`src/rtl/obu_stream_writer.sv`:
```
// ---------------------------------------------------------------------------
// obu_stream_writer
// Purpose: serialises one AV1 OBU per command (header byte, optional
// extension byte, LEB128 size, payload bytes) into PARSER_DATA_WIDTH-bit
// words, first byte in the MSBs. Every OBU starts on a fresh word.
//
// Optional feature macro: OBU_WRITER_EXT_HDR_EN (adds the extension header
// ports and the extension byte).
//
// Ports:
//   clk, rst_n          clock, asynchronous active-low reset
//   cmd_valid/ready     command handshake (ready only while idle)
//   cmd_obu_type        AV1 obu_type
//   cmd_size            payload byte count
//   cmd_ext_en, cmd_temporal_id, cmd_spatial_id   (macro only)
//   pay_valid/ready     payload byte handshake, pay_byte data
//   out_data/out_push   packed word and its one-cycle push strobe
//   out_full            downstream FIFO full (push suppressed)
//   out_start/out_last  first/final word of the OBU
//   out_last_len        valid bits in the final word (0 = whole word)
// ---------------------------------------------------------------------------
package obu_stream_writer_pkg;
  localparam int unsigned PARSER_DATA_WIDTH = 32;
  localparam int unsigned BYTE_W            = 8;
  localparam int unsigned OBU_TYPE_W        = 4;
  localparam int unsigned OBU_SIZE_W        = 28;
  localparam int unsigned LAST_LEN_W        = 5;

  // Word waiting to be pushed downstream, with its framing flags.
  typedef struct packed {
    logic [PARSER_DATA_WIDTH-1:0] data;
    logic                         start;
    logic                         last;
    logic [LAST_LEN_W-1:0]        len;
  } obu_word_t;
endpackage

module obu_stream_writer
  import obu_stream_writer_pkg::*;
(
  input  logic                         clk,
  input  logic                         rst_n,
  input  logic                         cmd_valid,
  output logic                         cmd_ready,
  input  logic [OBU_TYPE_W-1:0]        cmd_obu_type,
  input  logic [OBU_SIZE_W-1:0]        cmd_size,
`ifdef OBU_WRITER_EXT_HDR_EN
  input  logic                         cmd_ext_en,
  input  logic [2:0]                   cmd_temporal_id,
  input  logic [1:0]                   cmd_spatial_id,
`endif
  input  logic                         pay_valid,
  output logic                         pay_ready,
  input  logic [BYTE_W-1:0]            pay_byte,
  output logic [PARSER_DATA_WIDTH-1:0] out_data,
  output logic                         out_push,
  input  logic                         out_full,
  output logic                         out_start,
  output logic                         out_last,
  output logic [LAST_LEN_W-1:0]        out_last_len
);

  localparam int unsigned ACC_BYTES = PARSER_DATA_WIDTH / BYTE_W;
  localparam int unsigned CNT_W     = 3;
  localparam logic [CNT_W-1:0] ACC_FULL = CNT_W'(ACC_BYTES);

  typedef enum logic [2:0] {
    S_IDLE, S_HDR, S_EXT, S_SIZE, S_PAYLOAD, S_FLUSH
  } state_t;

  state_t                       r_state, w_state_nxt;
  logic [OBU_TYPE_W-1:0]        r_type;
  logic [OBU_SIZE_W-1:0]        r_leb, w_leb_nxt;
  logic [OBU_SIZE_W-1:0]        r_pay_rem, w_pay_rem_nxt;
  logic                         r_first, w_first_nxt;
  logic [PARSER_DATA_WIDTH-1:0] r_acc, w_acc_nxt, w_acc_ins;
  logic [CNT_W-1:0]             r_acc_cnt, w_acc_cnt_nxt, w_ins_cnt;
  obu_word_t                    r_pend, w_pend_nxt;
  logic                         r_pend_vld, w_pend_vld_nxt;
  logic                         r_cmd_ready, r_pay_ready;
  logic [PARSER_DATA_WIDTH-1:0] r_out_data;
  logic                         r_out_push, r_out_start, r_out_last;
  logic [LAST_LEN_W-1:0]        r_out_last_len;

  logic                         w_emit, w_final, w_push, w_pend_free, w_room;
  logic [BYTE_W-1:0]            w_byte;
  logic                         w_ext_flag;
  logic [BYTE_W-1:0]            w_ext_byte;
  logic                         w_cmd_acc;

  assign w_cmd_acc = (r_state == S_IDLE) && cmd_valid && r_cmd_ready;

`ifdef OBU_WRITER_EXT_HDR_EN
  logic              r_ext_en;
  logic [BYTE_W-1:0] r_ext_byte;

  // Extension fields captured with the command.
  always_ff @(posedge clk or negedge rst_n) begin
    if (!rst_n) begin
      r_ext_en   <= 1'b0;
      r_ext_byte <= '0;
    end else if (w_cmd_acc) begin
      r_ext_en   <= cmd_ext_en;
      r_ext_byte <= {cmd_temporal_id, cmd_spatial_id, 3'b000};
    end
  end

  assign w_ext_flag = r_ext_en;
  assign w_ext_byte = r_ext_byte;
`else
  assign w_ext_flag = 1'b0;
  assign w_ext_byte = '0;
`endif

  // Next-state, byte generation, accumulator and pending-word control.
  always_comb begin
    w_state_nxt   = r_state;
    w_leb_nxt     = r_leb;
    w_pay_rem_nxt = r_pay_rem;
    w_first_nxt   = r_first;
    w_emit        = 1'b0;
    w_final       = 1'b0;
    w_byte        = '0;
    w_push        = r_pend_vld && !out_full;
    w_pend_free   = !r_pend_vld || w_push;
    w_room        = (r_acc_cnt != ACC_FULL);

    unique case (r_state)
      S_IDLE: begin
        if (w_cmd_acc) begin
          w_state_nxt   = S_HDR;
          w_leb_nxt     = cmd_size;
          w_pay_rem_nxt = cmd_size;
          w_first_nxt   = 1'b1;
        end
      end
      S_HDR: begin
        if (w_room) begin
          w_emit      = 1'b1;
          w_byte      = {1'b0, r_type, w_ext_flag, 1'b1, 1'b0};
          w_state_nxt = w_ext_flag ? S_EXT : S_SIZE;
        end
      end
      S_EXT: begin
        if (w_room) begin
          w_emit      = 1'b1;
          w_byte      = w_ext_byte;
          w_state_nxt = S_SIZE;
        end
      end
      S_SIZE: begin
        // Minimal LEB128: continuation bit set while higher groups remain.
        if (w_room) begin
          w_emit    = 1'b1;
          w_byte    = {(r_leb[OBU_SIZE_W-1:7] != '0), r_leb[6:0]};
          w_leb_nxt = r_leb >> 7;
          if (r_leb[OBU_SIZE_W-1:7] == '0) begin
            if (r_pay_rem != '0) begin
              w_state_nxt = S_PAYLOAD;
            end else begin
              w_state_nxt = S_FLUSH;
              w_final     = 1'b1;
            end
          end
        end
      end
      S_PAYLOAD: begin
        if (r_pay_ready && pay_valid) begin
          w_emit        = 1'b1;
          w_byte        = pay_byte;
          w_pay_rem_nxt = r_pay_rem - OBU_SIZE_W'(1);
          if (r_pay_rem == OBU_SIZE_W'(1)) begin
            w_state_nxt = S_FLUSH;
            w_final     = 1'b1;
          end
        end
      end
      S_FLUSH: begin
        if (w_push && r_pend.last) w_state_nxt = S_IDLE;
      end
      default: w_state_nxt = S_IDLE;
    endcase

    // Bytes fill from the MSB end, so unused low bytes stay zero.
    w_acc_ins = r_acc | ({w_byte, {(PARSER_DATA_WIDTH-BYTE_W){1'b0}}} >> {r_acc_cnt, 3'b000});
    w_ins_cnt = CNT_W'(r_acc_cnt + CNT_W'(1));

    w_acc_nxt      = r_acc;
    w_acc_cnt_nxt  = r_acc_cnt;
    w_pend_nxt     = r_pend;
    w_pend_vld_nxt = r_pend_vld && !w_push;

    if (w_emit) begin
      if (w_ins_cnt == ACC_FULL && w_pend_free) begin
        w_pend_nxt     = '{data: w_acc_ins, start: r_first, last: w_final, len: '0};
        w_pend_vld_nxt = 1'b1;
        w_acc_nxt      = '0;
        w_acc_cnt_nxt  = '0;
        w_first_nxt    = 1'b0;
      end else begin
        w_acc_nxt     = w_acc_ins;
        w_acc_cnt_nxt = w_ins_cnt;
      end
    end else if (w_pend_free &&
                 (r_acc_cnt == ACC_FULL || (r_state == S_FLUSH && r_acc_cnt != '0))) begin
      // Full word held back by a stall, or the final partial word in FLUSH.
      w_pend_nxt.data  = r_acc;
      w_pend_nxt.start = r_first;
      w_pend_nxt.last  = (r_state == S_FLUSH);
      w_pend_nxt.len   = (r_acc_cnt == ACC_FULL) ? '0 : LAST_LEN_W'({r_acc_cnt, 3'b000});
      w_pend_vld_nxt   = 1'b1;
      w_acc_nxt        = '0;
      w_acc_cnt_nxt    = '0;
      w_first_nxt      = 1'b0;
    end
  end

  // State, datapath and registered outputs.
  always_ff @(posedge clk or negedge rst_n) begin
    if (!rst_n) begin
      r_state        <= S_IDLE;
      r_type         <= '0;
      r_leb          <= '0;
      r_pay_rem      <= '0;
      r_first        <= 1'b0;
      r_acc          <= '0;
      r_acc_cnt      <= '0;
      r_pend         <= '0;
      r_pend_vld     <= 1'b0;
      r_cmd_ready    <= 1'b0;
      r_pay_ready    <= 1'b0;
      r_out_data     <= '0;
      r_out_push     <= 1'b0;
      r_out_start    <= 1'b0;
      r_out_last     <= 1'b0;
      r_out_last_len <= '0;
    end else begin
      r_state     <= w_state_nxt;
      if (w_cmd_acc) r_type <= cmd_obu_type;
      r_leb       <= w_leb_nxt;
      r_pay_rem   <= w_pay_rem_nxt;
      r_first     <= w_first_nxt;
      r_acc       <= w_acc_nxt;
      r_acc_cnt   <= w_acc_cnt_nxt;
      r_pend      <= w_pend_nxt;
      r_pend_vld  <= w_pend_vld_nxt;
      r_cmd_ready <= (w_state_nxt == S_IDLE);
      // Ready for next cycle only if the accumulator will have room.
      r_pay_ready <= (w_state_nxt == S_PAYLOAD) && (w_acc_cnt_nxt != ACC_FULL);
      r_out_push  <= w_push;
      if (w_push) r_out_data <= r_pend.data;
      r_out_start    <= w_push && r_pend.start;
      r_out_last     <= w_push && r_pend.last;
      r_out_last_len <= (w_push && r_pend.last) ? r_pend.len : '0;
    end
  end

  assign cmd_ready    = r_cmd_ready;
  assign pay_ready    = r_pay_ready;
  assign out_data     = r_out_data;
  assign out_push     = r_out_push;
  assign out_start    = r_out_start;
  assign out_last     = r_out_last;
  assign out_last_len = r_out_last_len;

endmodule

```
`config.mk`:
```
export PLATFORM = asap7
export DESIGN_NAME = obu_stream_writer
export DESIGN_NICKNAME = d
export VERILOG_FILES = /design/src/rtl/obu_stream_writer.sv
export SDC_FILE = /design/constraint.sdc
export NUM_CORES = 1
export LEC_CHECK = 0
export BUFFER_PORTS_ARGS = -buffer_cell BUFx4_ASAP7_75t_R
export CAP_MARGIN = 20
export CORE_ASPECT_RATIO = 1.75
export CORE_MARGIN = 1
export CORE_UTILIZATION = 60
export CORNER = BC
export CTS_CLUSTER_DIAMETER = 10
export DETAILED_ROUTE_END_ITERATION = 16
export MAX_ROUTING_LAYER = M5
export PLACE_DENSITY = 0.83
export SYNTH_ARGS = -nofsm -noshare
export SYNTH_HDL_FRONTEND = slang
export SYNTH_SLANG_ARGS = --single-unit
```
`constraint.sdc`:
```
# times in ps, capacitances in fF
create_clock -name clk -period 290 [get_ports clk]
set_clock_uncertainty 5 [all_clocks]
set_input_delay 14.5 -clock clk [delete_from_list [all_inputs] [get_ports clk]]
set_output_delay 14.5 -clock clk [all_outputs]
set_load 0.5 [all_outputs]
```
Word level (Yosys, flattened, before mapping). Index checks and enable logic that the tools add are counted. W data, S select, Z words.

Register bits after elaboration: 181. Output and inout port bits: 42. Logic and storage cells: 114.

$add $sub $neg: 2. Equal/unequal tests: 15. Shift-type cells: 1. Muxes and demuxes: 46. Bitwise gates (word level): 1. Reduce and logical (&&, ||, !) cells: 30.

Operators by type and width (number): $mux W39 (3); $pmux W28 S2 (2); $mux W32 (3); $mux W28 (3); $or A32 B32 Y32 (1); $shr A32 B6 Y32 (1); $mux W3 (10); $eq A28 B1 Y1 const B (1); $reduce_bool A28 Y1 (1); $sub A28 B1 Y28 const B (1); $pmux W8 S3 (1); $logic_not A21 Y1 (1); $reduce_bool A21 Y1 (1); $mux W1 (16); $mux W8 (2); $eq A3 B3 Y1 const B (5); $pmux W3 S5 (1); $logic_and A1 B1 Y1 (11); $mux W5 (2); $mux W7 (1); $eq A3 B2 Y1 const B (2); $logic_not A3 Y1 (2); $ne A2 B2 Y1 const B (3); $ne A3 B3 Y1 const B (2); 12 further kinds (19).

Depth between registers and ports, before layout. Gate-level depths: netlist (run 1).

Depth after elaboration: 8. Depth in mapped cells: 8.

Least setup slack after synthesis (run 1). Ideal clock, no wire load.

Path type: register -> register. From: register r_state[2]. To: register r_acc[15]. Arrival: 205.8 ps. Required time: 270.3 ps. Setup slack: 64.5 ps. Stages on the path, launching flop included: 8. Buffers on the path: 2. Period minus slack after synthesis: 225.5 ps. Cells stage by stage: DFFASRHQNx1 INVx2 AND5x2 BUFx4f OAI22x1 NAND2x1 BUFx2 OA21x2.

Cells in the longest elaborated chain, start to end: 6. Elaborated cells between the ends (all ways): 16.

Ends and longest elaborated chain: start: declaration (RTL line 71) `state_t r_state, w_state_nxt;`; start signal: assignment (RTL line 238) `r_state <= w_state_nxt;`; $eq A3 B1 Y1 (tied with other cells) (RTL line 128) `unique case (r_state)`; $pmux W8 S3 (RTL line 128); $shr A32 B6 Y32 (RTL line 185) `w_acc_ins = r_acc | ({w_byte, {(PARSER_DATA_WIDTH-BYTE_W){1'b0}}} >> {r_acc_cnt, 3'b000});`; $or A32 B32 Y32 (RTL line 185); $mux W32 (RTL line 194) `if (w_ins_cnt == ACC_FULL && w_pend_free) begin`; $mux W32 (RTL line 193) `if (w_emit) begin`; end signal: assignment (RTL line 243) `r_acc <= w_acc_nxt;`; end: declaration (RTL line 76) `logic [PARSER_DATA_WIDTH-1:0] r_acc, w_acc_nxt, w_acc_ins;`.

Parallel ways exist; a longest one is shown, timed or not. A chain may end at the register's enable or synchronous reset.

Worst setup path after layout (run 1).
From: register r_state[1]. To: register r_leb[0].

Cells in the longest elaborated chain, start to end: 5. Elaborated cells between the ends (all ways): 9.

Ends and longest elaborated chain: $logic_not A3 Y1 (RTL line 91, 128); $logic_and A1 B1 Y1 (2 in a row) (RTL line 91) `assign w_cmd_acc = (r_state == S_IDLE) && cmd_valid && r_cmd_ready;`; $ne A2 B2 Y1 (no source line); $reduce_and A3 Y1 (no source line); end signal: assignment (RTL line 240) `r_leb <= w_leb_nxt;`; end: declaration (RTL line 73) `logic [OBU_SIZE_W-1:0] r_leb, w_leb_nxt;`.

Parallel ways exist; a longest one is shown, timed or not.

==> summary.txt, run 1 <==
Routing
  – Routed vias/inst: 6.892
  – Vias post-DR: 9546
  – DR pass1 iterations: 4
  – Post-DRT Antenna Nets: 0
  – Initial DRC Count: 215
  – Wire per inst: 2.017 µm
  – Total Wirelength: 2793 µm
  – DRC Markers: 0

Critical path
  – RR Startpoint: r_state[1]
  – Setup crit end kind: register
  – Setup slack, reg-to-reg: 23 ps
  – Critical Path Fanout Max: 22
  – Worst setup startpoint: r_state[1]
  – CP Class: reg -> reg
  – Critical Path RT: 332 ps
  – Reg2Reg Depth: 6
  – CP Data Arrival Time: 309 ps
  – CP startpoint kind: register
  – Reg2reg end: r_leb[0]

Worst hold path
  – Min-Delay Path Class: in -> async

Synthesis
  – Netlist Area Pre-Place: 131.3 µm²
  – Main synth FF type: DFFASRHQNx1
  – Post-synth top cells: DFFASRHQNx1 (175), INVx1 (111), OA21x2 (64), NAND2x1 (59), AOI21x1 (56)
  – Seq/Total Area, Yosys: 0.5052
  – Yosys reg bits: 175
  – Synth top area share: 0.5052
  – Distinct cells, synth: 40
  – Top-count cell post-synth: DFFASRHQNx1
  – Asr flop ratio synth: 1.000
  – Post-synth top area cell: DFFASRHQNx1
  – Synth top area cells: DFFASRHQNx1 (51%), AOI21x1 (5.0%), OA21x2 (5.0%)
  – Average cell area after synthesis: 0.1525 µm²
  – Mapped Cells: 861
  – Ys Warns: 1

Clocking
  – Post-CTS sizing: 0
  – H-Tree Depth: 4
  – Root Buffer: BUFx4
  – Clock Tree Buf Depth: 2
  – Post-CTS Setup Bufs: 0
  – CTS Buf Count: 17
  – Clk Latency, worst-skew pair: 67 ps
  – CTS tree: built
  – CTS clk-pin slew, worst paths: 13 ps
  – Clock Sinks: 175

Floorplanning
  – Core box area: 216.3 µm²
  – Die area: 284.3 µm²
  – Die Height: 21.57 µm
  – Initial Utilization: 0.6072
  – I/O Pins: 87
  – Rows: 72
  – Die width: 13.18 µm

Timing
  – Unrepaired setup endpoints after global routing: no
  – Period utilization: 0.9204
  – Fmax: 3.746 GHz
  – Final min period: 266.9 ps
  – # setup viols final: 0
  – Final hold vios: 0
  – Setup TNS: 0 ps
  – Measured slew at the worst slew-check pin: 202.4 ps
  – Final slew viol count: 0
  – Rel. slew slack: 0.3674

Global routing
  – M2 Track Usage GR: 0.2253
  – GRT Util Overall: 0.1615
  – M4 Use GR: 0.02602
  – Largest net degree at the start of global routing: 55
  – Grt M3 use: 0.3054
  – First-pass GRT wire length: 4463 µm
  – Vias in the first global route: 9045
  – Gr busiest metal: M3
  – Grt total ovfl: 0

Cells and area
  – Layout area overhead: 24.72%
  – Ant diodes: 0
  – Multi-input gate area: 54.92 µm²
  – Seq. cell area: 66.34 µm²
  – Fillers: 1064
  – Share of cells above drive strength 1: 0.3280
  – Fin util: 0.7573
  – # nets final: 1274

Power
  – PwrDens: 20950 nW/µm²
  – Leakage: 82.44 nW
  – Peak supply drop: 0.01436 V

Placement
  – Count of input and output buffers: 83
  – Final HPWL DP: 1995 µm
  – Global placer's final weighted congestion: 0.6348

Run status
  – Outcome: completed

Flow run
  – Max Cap Violations: 0
kinds of logic (layout without fill, tap and decap cells):
family                 Yosys count  after routing  share of synthesized area
buffers and inverters          173            377                    0.07628
AOI/OAI and AO/OA              291            291                     0.2608
DFF                            175            175                     0.5052
other                            2            178                  0.0006662
and+or+nand+nor                220            220                     0.1570
placed cells by master (no fill, tap or decap), types with 12 or more instances in the layout:
| cell | instances |
|---|---|
| DFFASRHQNx1 | 175 |
| TIEHIx1 | 175 |
| BUFx2 | 129 |
| INVx1 | 111 |
| BUFx4 | 84 |
| OA21x2 | 64 |
| NAND2x1 | 59 |
| AOI21x1 | 56 |
| AO21x1 | 47 |
| AND3x1 | 45 |
| AND4x1 | 25 |
| NOR2x1 | 24 |
| OA211x2 | 24 |
| AND2x2 | 21 |
| OAI21x1 | 21 |
| AOI22x1 | 17 |
| BUFx3 | 17 |
| BUFx10 | 16 |
| OAI22x1 | 15 |
| AO22x1 | 14 |
| AND5x1 | 13 |
| AO32x1 | 12 |
flip-flops by register name (all words and copies together) (netlist names), 2 cells and up:
register,cells
r_pend,36
r_leb,28
r_state,3
out_last_len,2
r_type,4
out_data,32
r_acc,32
r_acc_cnt,3
r_pay_rem,28
power by group:
| part | total, W | internal, W | switching [W] |
|---|---|---|---|
| clock | 0.000788 | 0.000462 | 0.000326 |
| combinational | 0.00126 | 0.000650 | 0.000614 |
| sequential | 0.00138 | 0.00118 | 0.000202 |
| total | 0.00343 | 0.00229 | 0.00114 |
per-layer routing:
layer	share of wire	wire [µm]
M2	0.28	789
M4	0.075	210
M6	0	0
M7	0	0
M3	0.60	1688
M5	0.038	105
timing repair:
item / CTS / global route
endpoints found under the hold margin: 165 / 14
endpoints found under the setup margin: 0 / 0
hold buffers: 110 / 14
through the flow:
| stage | power, W | hold WS, ps | cells | area [µm²] | setup WS (ps) |
|---|---|---|---|---|---|
| CTS | 0.003433 | 0.07288 | 1371 | 162.7 | 32.53 |
| global placement | 0.002600 | 30.53 | 1230 | 149.6 | 36.70 |
| detailed placement | 0.002619 | 30.73 | 1230 | 149.6 | 34.22 |
| floorplan | 0.002330 | -7.404 | 1037 | 139.0 | 64.51 |
| finish | 0.003431 | 3.380 | 1385 | 163.8 | 23.08 |
| global route | 0.003539 | 0.04630 | 1385 | 163.8 | 19.81 |
how the worst max path moves through the flow:
stage	to	slack (ps)
floorplan	r_acc[15]	65
global placement	pay_ready	37
global route	pay_ready	20
finish	r_leb[0]	23
detailed placement	pay_ready	34
CTS	pay_ready	33
layout make-up:
type / instances / area share
tap: 144 / 0.02564
clock inverter: 3 / 0.001514
sequential: 175 / 0.4051
timing repair buffer: 234 / 0.1249
inverter: 112 / 0.03000
multi-input combinational: 511 / 0.3354
tie: 178 / 0.04754
clock buffer: 28 / 0.02991
critical path: stages, from the launching register on:
cell and delay (ps):
DFFASRHQNx1 70, AND2x2 26, AND4x1 31, BUFx6f 20, NOR2x1 37, BUFx6f 31
AOI21x1 12
Power figures use the tool's default switching activity.
==> inputs of run 2 (changes only) <==
CORE_MARGIN = 1.5   (was 1)
SKIP_LAST_GASP = 1   (was not set)
==> summary.txt, run 2 (synthesis results as in run 1) <==
Critical path
  – Critical Path RT: 333 ps (was 332 ps)
  – CP Data Arrival Time: 329 ps (was 309 ps)
  – CP startpoint kind: register (unchanged)
  – Critical Path Sink: r_pend[17] (was r_leb[0])
  – CP Class: reg -> reg (unchanged)
  – Reg2Reg Depth: 6 (unchanged)
  – Worst setup startpoint: r_acc_cnt[2] (was r_state[1])
  – Critical Path Fanout Max: 36 (was 22)
  – Reg2reg end: r_pend[17] (was r_leb[0])
  – Setup crit end kind: register (unchanged)
  – Setup slack, reg-to-reg: 4 ps (was 23 ps)
  – RR Startpoint: r_acc_cnt[2] (was r_state[1])

Timing
  – Final min period: 285.7 ps (was 266.9 ps)
  – Period utilization: 0.9850 (was 0.9204)
  – WHS: 1.404 ps (was 3.380 ps)
  – Setup ws final: 4.345 ps (was 23.08 ps)
  – # setup viols final: 0 (unchanged)
  – Rel. slew slack: 0.5723 (was 0.3674)
  – Unrepaired setup endpoints after global routing: no (unchanged)
  – Final slew viol count: 0 (unchanged)
  – Setup TNS: 0 ps (unchanged)
  – Final hold vios: 0 (unchanged)
  – Fmax: 3.501 GHz (was 3.746 GHz)
  – Measured slew at the worst slew-check pin: 136.9 ps (was 202.4 ps)

Flow run
  – Max Cap Violations: 0 (unchanged)

Routing
  – Wire per inst: 2.033 µm (was 2.017 µm)
  – DR pass1 iterations: 4 (unchanged)
  – Routed vias/inst: 6.945 (was 6.892)
  – M3 routed WL: 1665 µm (was 1688 µm)
  – M4 Wirelength: 204 µm (was 210 µm)
  – Post-DRT Antenna Nets: 0 (unchanged)
  – Wl on M2: 833 µm (was 789 µm)
  – Total Wirelength: 2794 µm (was 2793 µm)
  – Initial DRC Count: 190 (was 215)
  – DR top layer: M5 (unchanged)
  – DRC Markers: 0 (unchanged)
  – Vias post-DR: 9543 (was 9546)

Floorplanning
  – Die width: 14.18 µm (was 13.18 µm)
  – I/O Pins: 87 (unchanged)
  – Core box area: 216.3 µm² (unchanged)
  – Die area: 320.1 µm² (was 284.3 µm²)
  – Die Height: 22.57 µm (was 21.57 µm)
  – Initial Utilization: 0.6072 (unchanged)
  – Rows: 72 (unchanged)

Cells and area
  – Largest register FFs: 36 (unchanged)
  – Largest Register: r_pend (unchanged)
  – Multi-input gate area: 54.92 µm² (unchanged)
  – Ant diodes: 0 (unchanged)
  – Fillers: 1045 (was 1064)
  – Most frequent cells in the layout: DFFASRHQNx1 (175), TIEHIx1 (175), BUFx2 (117), INVx1 (111), BUFx4 (84) (was DFFASRHQNx1 (175), TIEHIx1 (175), BUFx2 (129), INVx1 (111), BUFx4 (84))
  – Layout area overhead: 23.87% (was 24.72%)
  – Share of cells above drive strength 1: 0.3220 (was 0.3280)
  – # nets final: 1262 (was 1274)
  – Seq. cell area: 66.34 µm² (unchanged)

Clocking
  – Root Buffer: BUFx4 (unchanged)
  – Clk Latency, worst-skew pair: 63 ps (was 67 ps)
  – Post-CTS sizing: 0 (unchanged)
  – Clock Sinks: 175 (unchanged)
  – Post-CTS Setup Bufs: 0 (unchanged)
  – Clock Tree Buf Depth: 2 (unchanged)
  – H-Tree Depth: 4 (unchanged)
  – CTS Buf Count: 17 (unchanged)
  – CTS clk-pin slew, worst paths: 13 ps (about the same)
  – Hold-fix buffers, CTS: 111 (was 110)
  – CTS tree: built (unchanged)

Power
  – PwrDens: 20900 nW/µm² (was 20950 nW/µm²)
  – Peak supply drop: 0.01357 V (was 0.01436 V)
  – Leakage: 81.40 nW (was 82.44 nW)

Global routing
  – Largest net degree at the start of global routing: 63 (was 55)
  – Vias in the first global route: 8913 (was 9045)
  – First-pass GRT wire length: 4469 µm (was 4463 µm)
  – Grt total ovfl: 0 (unchanged)
  – GRT Util Overall: 0.1421 (was 0.1615)

Placement
  – Global placer's final weighted congestion: 0.6709 (was 0.6348)
  – Count of input and output buffers: 83 (unchanged)
  – Final HPWL DP: 2054 µm (was 1995 µm)
  – Worst slack, placed: 14.21 ps (was 34.22 ps)

Run status
  – Outcome: completed (unchanged)

Worst hold path
  – Min-Delay Path Class: in -> reg (was in -> async)
[run 2: cell types whose count changed in the layout (fill, tap and decap cells not counted), sizes merged]
cell | before | now
INV | 115 | 119
BUF | 262 | 247
[run 2: stage by stage]
stage / area, µm² / cells / util / total power (W)
2_1_floorplan: 139.0 / 1037 / - / 0.002330
3_3_place_gp: 149.4 / 1229 / 0.6910 / 0.002597
3_5_place_dp: 149.4 / 1229 / 0.6910 / 0.002620
4_1_cts: 162.5 / 1372 / 0.7515 / 0.003404
5_1_grt: 162.7 / 1374 / 0.7522 / 0.003505
6_report: 162.7 / 1374 / 0.7522 / 0.003399
[run 2: worst max-delay path, stage by stage, from the launching register on]
cell and delay, ps:
DFFASRHQNx1 63, INVx1 37, AOI221x1 41, AO211x2 37
NAND2x1 19, BUFx6f 25, OA21x2 26
[run 2: worst min path at each step]
stage / startpoint / endpoint / slack, ps / depth (start not counted)
final: cmd_size[17] / r_pay_rem[17] / 1 / 6
after global routing: cmd_size[25] / r_leb[25] / 0.2 / 5
after CTS: cmd_size[13] / r_pay_rem[13] / 0.4 / 6
after detailed placement: rst_n / out_data[30] / 19 / 1
after global placement: rst_n / out_data[30] / 19 / 1
after floorplan: rst_n / cmd_ready / -7 / 0
[run 2: area by class of cell]
cell class | count | share of cell area
Tap cell | 144 | 0.02582
Tie cell | 178 | 0.04787
Inverter | 112 | 0.03021
Multi-Input combinational cell | 511 | 0.3377
Clock inverter | 7 | 0.003854
Timing Repair Buffer | 222 | 0.1199
Sequential cell | 175 | 0.4079
Clock buffer | 25 | 0.02680
[run 2: power by group]
| part | internal [W] | switching, W |
|---|---|---|
| Clock | 0.000420 | 0.000341 |
| Sequential | 0.00118 | 0.000210 |
| Combinational | 0.000645 | 0.000607 |
| Total | 0.00224 | 0.00116 |
[run 2: layer usage]
metal	up-vias	GRT usage
M2	5331	0.2080
M1	3527	-
M3	605	0.2601
M6	0	-
M5	0	0.03185
M7	-	-
M4	80	0.02301
